`config.mk`:
```
export PLATFORM = ihp-sg13g2
export DESIGN_NAME = tcdm_req_fifo
export DESIGN_NICKNAME = d
export VERILOG_FILES = /design/src/rtl/tcdm_pkg.sv /design/src/rtl/tcdm_fifo_ctrl.sv /design/src/rtl/tcdm_req_fifo.sv
export SDC_FILE = /design/constraint.sdc
export NUM_CORES = 1
export LEC_CHECK = 0
export BUFFER_PORTS_ARGS = -buffer_cell sg13g2_buf_2
export CAP_MARGIN = 5
export CORE_MARGIN = 20
export CORE_UTILIZATION = 50
export CTS_BUF_LIST = sg13g2_buf_2
export CTS_CLUSTER_DIAMETER = 120
export DETAILED_ROUTE_END_ITERATION = 7
export PLACE_DENSITY = 0.87
export REMOVE_ABC_BUFFERS = 1
export SYNTH_ARGS = -nofsm -noshare
export SYNTH_HDL_FRONTEND = slang
export SYNTH_HIERARCHICAL = 1
export SYNTH_SLANG_ARGS = --single-unit
```
`constraint.sdc`:
```
create_clock -name clk_i -period 3.11 [get_ports clk_i]
set_input_delay 0 -clock clk_i [delete_from_list [all_inputs] [get_ports clk_i]]
set_output_delay 0 -clock clk_i [all_outputs]
set_load 0.01 [all_outputs]
```
`src/rtl/tcdm_pkg.sv`:
```
// Shared TCDM definitions: write-enable encoding and occupancy-counter sizing
// for the request/response buffers.
package tcdm_pkg;

    localparam logic TCDM_WEN_STORE = 1'b0;
    localparam logic TCDM_WEN_LOAD  = 1'b1;

    // Counter must represent 0..depth inclusive.
    function automatic int unsigned tcdm_cnt_width(input int unsigned depth);
        return $clog2(depth + 1);
    endfunction

endpackage

```
`src/rtl/tcdm_fifo_ctrl.sv`:
```
// Circular-buffer bookkeeping: read/write pointers, occupancy, full/empty.
// Flush returns everything to the empty state and overrides push/pop.
module tcdm_fifo_ctrl
    import tcdm_pkg::*;
#(
    parameter int unsigned DEPTH = 2,
    localparam int unsigned PTR_W = $clog2(DEPTH),
    localparam int unsigned CNT_W = tcdm_cnt_width(DEPTH)
) (
    input  logic             clk_i,
    input  logic             rst_i,
    input  logic             flush_i,
    input  logic             push_i,
    input  logic             pop_i,
    output logic [PTR_W-1:0] wr_ptr_o,
    output logic [PTR_W-1:0] rd_ptr_o,
    output logic [CNT_W-1:0] count_o,
    output logic             full_o,
    output logic             empty_o
);

    logic [PTR_W-1:0] wr_ptr_q, wr_ptr_d;
    logic [PTR_W-1:0] rd_ptr_q, rd_ptr_d;
    logic [CNT_W-1:0] count_q, count_d;

    // DEPTH is a power of two, so pointer overflow is the modulo wrap.
    always_comb begin
        wr_ptr_d = wr_ptr_q;
        rd_ptr_d = rd_ptr_q;
        count_d  = count_q;
        if (flush_i) begin
            wr_ptr_d = '0;
            rd_ptr_d = '0;
            count_d  = '0;
        end else begin
            if (push_i) wr_ptr_d = wr_ptr_q + PTR_W'(1);
            if (pop_i)  rd_ptr_d = rd_ptr_q + PTR_W'(1);
            count_d = count_q + CNT_W'(push_i) - CNT_W'(pop_i);
        end
    end

    always_ff @(posedge clk_i) begin
        if (rst_i) begin
            wr_ptr_q <= '0;
            rd_ptr_q <= '0;
            count_q  <= '0;
        end else begin
            wr_ptr_q <= wr_ptr_d;
            rd_ptr_q <= rd_ptr_d;
            count_q  <= count_d;
        end
    end

    assign wr_ptr_o = wr_ptr_q;
    assign rd_ptr_o = rd_ptr_q;
    assign count_o  = count_q;
    assign full_o   = (count_q == CNT_W'(DEPTH));
    assign empty_o  = (count_q == '0);

endmodule

```
`src/rtl/tcdm_req_fifo.sv`:
```
// DEPTH-entry TCDM request buffer between an initiator and one SRAM bank.
// Head entry is presented from the cycle after it is pushed; outputs read 0 while empty.
module tcdm_req_fifo
    import tcdm_pkg::*;
#(
    parameter int unsigned ADDR_WIDTH      = 11,
    parameter int unsigned DATA_WIDTH      = 32,
    parameter int unsigned SRAM_ADDR_WIDTH = 11,
    parameter int unsigned DEPTH           = 2,
    parameter int unsigned GNT_PASSTHRU    = 0,
    localparam int unsigned BE_WIDTH       = DATA_WIDTH / 8,
    localparam int unsigned PTR_W          = $clog2(DEPTH),
    localparam int unsigned CNT_W          = tcdm_cnt_width(DEPTH)
) (
    input  logic                       clk_i,
    input  logic                       rst_i,
    input  logic                       flush_i,
    input  logic                       data_req_i,
    input  logic [ADDR_WIDTH-1:0]      data_add_i,
    input  logic                       data_wen_i,
    input  logic [DATA_WIDTH-1:0]      data_wdata_i,
    input  logic [BE_WIDTH-1:0]        data_be_i,
    output logic                       data_gnt_o,
    output logic                       data_req_SRAM_o,
    output logic [SRAM_ADDR_WIDTH-1:0] data_add_SRAM_o,
    output logic                       data_wen_SRAM_o,
    output logic [DATA_WIDTH-1:0]      data_wdata_SRAM_o,
    output logic [BE_WIDTH-1:0]        data_be_SRAM_o,
    input  logic                       data_gnt_i,
    output logic [CNT_W-1:0]           count_o
);

    logic [SRAM_ADDR_WIDTH-1:0] add_q   [DEPTH];
    logic                       wen_q   [DEPTH];
    logic [DATA_WIDTH-1:0]      wdata_q [DEPTH];
    logic [BE_WIDTH-1:0]        be_q    [DEPTH];

    logic [PTR_W-1:0] wr_ptr, rd_ptr;
    logic             full, empty;
    logic             push, pop;
    logic             passthru_gnt;
    logic [DEPTH-1:0] we;

    // In pass-through mode data_gnt_i reaches data_gnt_o combinationally.
    assign passthru_gnt = (GNT_PASSTHRU != 0) & data_gnt_i;
    assign data_gnt_o   = ~flush_i & (~full | passthru_gnt);
    assign push         = data_req_i & data_gnt_o;
    assign pop          = ~empty & data_gnt_i;

    tcdm_fifo_ctrl #(
        .DEPTH (DEPTH)
    ) i_ctrl (
        .clk_i    (clk_i),
        .rst_i    (rst_i),
        .flush_i  (flush_i),
        .push_i   (push),
        .pop_i    (pop),
        .wr_ptr_o (wr_ptr),
        .rd_ptr_o (rd_ptr),
        .count_o  (count_o),
        .full_o   (full),
        .empty_o  (empty)
    );

    always_comb begin
        we         = '0;
        we[wr_ptr] = push;
    end

    // Storage is deliberately unreset; the empty gating hides stale contents.
    always_ff @(posedge clk_i) begin
        for (int unsigned i = 0; i < DEPTH; i++) begin
            if (we[i]) begin
                add_q[i]   <= data_add_i[SRAM_ADDR_WIDTH-1:0];
                wen_q[i]   <= data_wen_i;
                wdata_q[i] <= data_wdata_i;
                be_q[i]    <= data_be_i;
            end
        end
    end

    always_comb begin
        data_req_SRAM_o   = ~empty;
        data_add_SRAM_o   = '0;
        data_wen_SRAM_o   = TCDM_WEN_STORE;
        data_wdata_SRAM_o = '0;
        data_be_SRAM_o    = '0;
        if (!empty) begin
            data_add_SRAM_o   = add_q[rd_ptr];
            data_wen_SRAM_o   = wen_q[rd_ptr];
            data_wdata_SRAM_o = wdata_q[rd_ptr];
            data_be_SRAM_o    = be_q[rd_ptr];
        end
    end

    if (SRAM_ADDR_WIDTH < ADDR_WIDTH) begin : g_addr_hi
        logic unused_addr_hi;
        assign unused_addr_hi = ^data_add_i[ADDR_WIDTH-1:SRAM_ADDR_WIDTH];
    end

endmodule
```
==> impl_metrics.env <==
export IMPL_grt_antenna_before_repair=0
export IMPL_place_area_um2=10000
export IMPL_p_comb_share_pct=12.6
export IMPL_power_mw=2.90
export IMPL_grt_overflow=0
export IMPL_slew_viol_final=0
export IMPL_yosysMostFrequentCell="dfrbpq_1"
export IMPL_holdCritPathClass="in -> reg"
export IMPL_grt_pass1_wl_mm=24.8
export IMPL_track_usage_pct=7.53
export IMPL_synth_top_cells_by_count="100 x dfrbpq_1, 94 x mux2_1, 48 x a21oi_1, 48 x nand2_1, 48 x nand2b_1"
export IMPL_r2r_slack_ps=1410
export IMPL_fin_area_um2=11100
export IMPL_timing_rr_start="i_ctrl/count_o[0]$_SDFF_PP0_"
export IMPL_timing_slew_headroom_pct=84.4
export IMPL_synthCells=393
export IMPL_die_y_um=171
export IMPL_post_route_cells_drive_above_1_share_pct=18.6
export IMPL_area_growth_pct=28.8
export IMPL_coreArea_um2=16800
export IMPL_power_frac_seq_pct=73.9
export IMPL_drcViolationCount=0
export IMPL_sw_frac_of_total_pct=17.3
export IMPL_setup_tns_ps=0
export IMPL_yosys_cell_types_count=23
export IMPL_vdd_ir_drop_max_mv=2.26
export IMPL_setup_ws_ps=1410
export IMPL_dp_cells=602
export IMPL_yosys_area_top_type="dfrbpq_1"
export IMPL_crit_arrival_ps=1920
export IMPL_crit_start="i_ctrl/count_o[0]$_SDFF_PP0_"
export IMPL_drv_cap=0
export IMPL_fmax_mhz=587
export IMPL_finalNonFillerCells=684
export IMPL_hpwl_mm=12.1
export IMPL_wl_mm=16.1
export IMPL_power_density_nw_per_um2=261
export IMPL_p_int_mw=2.40
export IMPL_place_port_buffers=104
export IMPL_hp_start="data_req_i"
export IMPL_path_clk_slew_ps=80
export IMPL_vias_per_cell=5.11
export IMPL_fin_crit_sh_pct=54.8
export IMPL_wl_per_cell_um=23.6
export IMPL_yosys_most_used_dff="dfrbpq_1"
export IMPL_hold_end="i_ctrl/count_o[0]$_SDFF_PP0_"
export IMPL_layout_nets=727
export IMPL_crit_path_end_kind="flip-flop"
export IMPL_tightest_slew_ps=392
export IMPL_violations="max-fanout violations"
export IMPL_numCtsBuffers=17
export IMPL_fin_util_pct=66.0
export IMPL_cts_resized=0
export IMPL_drtPass1Iterations=5
export IMPL_holdWs_ps=82.5
export IMPL_finalClockSkew_ps=6.63
export IMPL_grt_pass1_vias=3722
export IMPL_synth_avg_cell_area_um2=22.0
export IMPL_ys_ff_latch=100
export IMPL_synth_top_area_share_pct=56.8
export IMPL_rsz0062_at_grt="false"
export IMPL_drt_iter0_drc=136
export IMPL_place_ws_ps=1450
export IMPL_critPathKind="reg -> reg"
export IMPL_vias=3495
export IMPL_nFillCells=765
export IMPL_clkPwrFrac_pct=13.5
export IMPL_post_route_min_period_ps=1700
export IMPL_setup_viol=0
export IMPL_ys_warn_count=4
export IMPL_synthTopCellsByArea="dfrbpq_1 57%, mux2_1 20%, a21oi_1 5.0%, nand2b_1 5.0%, nand2_1 4.0%"
export IMPL_ctsHtreeMaxLevel=4
export IMPL_syn_area_um2=8630
export IMPL_yosysSeqAreaShare_pct=56.8
export IMPL_reg2reg_depth=7
export IMPL_cts_tree="done"
export IMPL_start_kind="flip-flop"
export IMPL_n_tap_cell=0
export IMPL_worstPathRequired_ps=3330
export IMPL_gp_congestion=0.543
export IMPL_cts_path_max_buffers=2
export IMPL_diodes=0
export IMPL_die_area_um2=29400
export IMPL_hold_depth=5
export IMPL_clk_latency_ps=330
export IMPL_die_x_um=171
export IMPL_status="finished with violations"
export IMPL_hold_viol_final=0
export IMPL_cts_setup_buffers=0
export IMPL_p_leak_nw=441
export IMPL_drv_fanout=1
export IMPL_r2r_end="be_q[0][1]$_DFFE_PP_"
export IMPL_root_buffer="buf_2"
export IMPL_grt_max_degree=17
export IMPL_start_util_pct=51.2
export IMPL_cts_sinks=100
export IMPL_pin_count=105
export IMPL_cp_max_fo=8
export IMPL_row_count=34
export IMPL_p_sw_uw=500
export IMPL_ant_nets=0
## final cells by class
| class | instances | area, um2 | share of cell area, % |
|---|---|---|---|
| Clock buffer | 17 | 154 | 1.39 |
| Clock inverter | 12 | 65.3 | 0.588 |
| Inverter | 2 | 10.9 | 0.0980 |
| Multi-Input combinational cell | 260 | 3180 | 28.7 |
| Sequential cell | 100 | 4900 | 44.1 |
| Tie cell | 100 | 726 | 6.53 |
| Timing Repair Buffer | 193 | 2070 | 18.7 |
## state kept, by name (all words and copies together), names as in the netlist
signal	cells
wdata_q	64
be_q	8
i_ctrl/rd_ptr_o	1
i_ctrl/wr_ptr_o	1
wen_q	2
add_q	22
i_ctrl/count_o	2
## power groups by stage
stage | logic, mW | registers, mW | clock network (mW)
after CTS | 0.365 | 2.14 | 0.410
final | 0.365 | 2.14 | 0.392
after global placement | 0.307 | 2.16 | 0
after floorplan | 0.240 | 2.14 | 0
after global routing | 0.401 | 2.16 | 0.450
after detailed placement | 0.319 | 2.18 | 0
## routing by layer
layer	vias to the layer above	wire [um]	track usage, %	share of wire (%)
Metal4	0	310	0	1.9
Metal5	-	0	0	0
Metal1	1879	-	-	-
Metal3	50	6510	10.7	40
Metal2	1566	9310	20.7	58
## critical path, stage by stage (launching register included)
cell and delay, ps:
dfrbpq_1 260, nor2_1 80, nor2_2 110, nand3b_1 360
buf_2 230, buf_2 160, buf_1 200, mux2_1 180
## cells in the final DEF (no fill, tap or decap), types with 2 or more instances in the layout
cell             n
tiehi          100
xnor2_1          3
buf_1           34
buf_2          123
dlygate4sd3_1   53
a21oi_1         48
inv_1           14
nor2_1           3
dfrbpq_1       100
nand2_1         48
mux2_1          94
nor3_1           5
mux2_2           3
nor2b_1          2
nand2b_1        48
## how the worst max path moves through the flow
stage	endpoint	slack (ps)
2_1_floorplan	add_q[0][0]$_DFFE_PP_	710
3_3_place_gp	wdata_q[0][20]$_DFFE_PP_	1540
3_5_place_dp	be_q[0][1]$_DFFE_PP_	1450
4_1_cts	data_wen_SRAM_o	1390
5_1_grt	data_wdata_SRAM_o[0]	1160
6_report	be_q[0][1]$_DFFE_PP_	1410
## what timing repair did
item	4_1_cts	5_1_grt
setup endpoints to repair	0	0
hold endpoints to repair	100	0
hold buffers	53	0
## cell families (layout without fill, tap and decap cells)
logic type / Yosys count / count (layout) / share of synthesized area, %
and+or+nand+nor: 110 / 110 / 10.6
buffers and inverters: 31 / 224 / 6.14
other: 2 / 100 / 0.168
xor gates and xnor gates: 4 / 4 / 0.673
muxes: 97 / 97 / 20.5
DFF: 100 / 100 / 56.8
AOI/OAI and AO/OA: 49 / 49 / 5.17
Power figures use the tool's default switching activity.
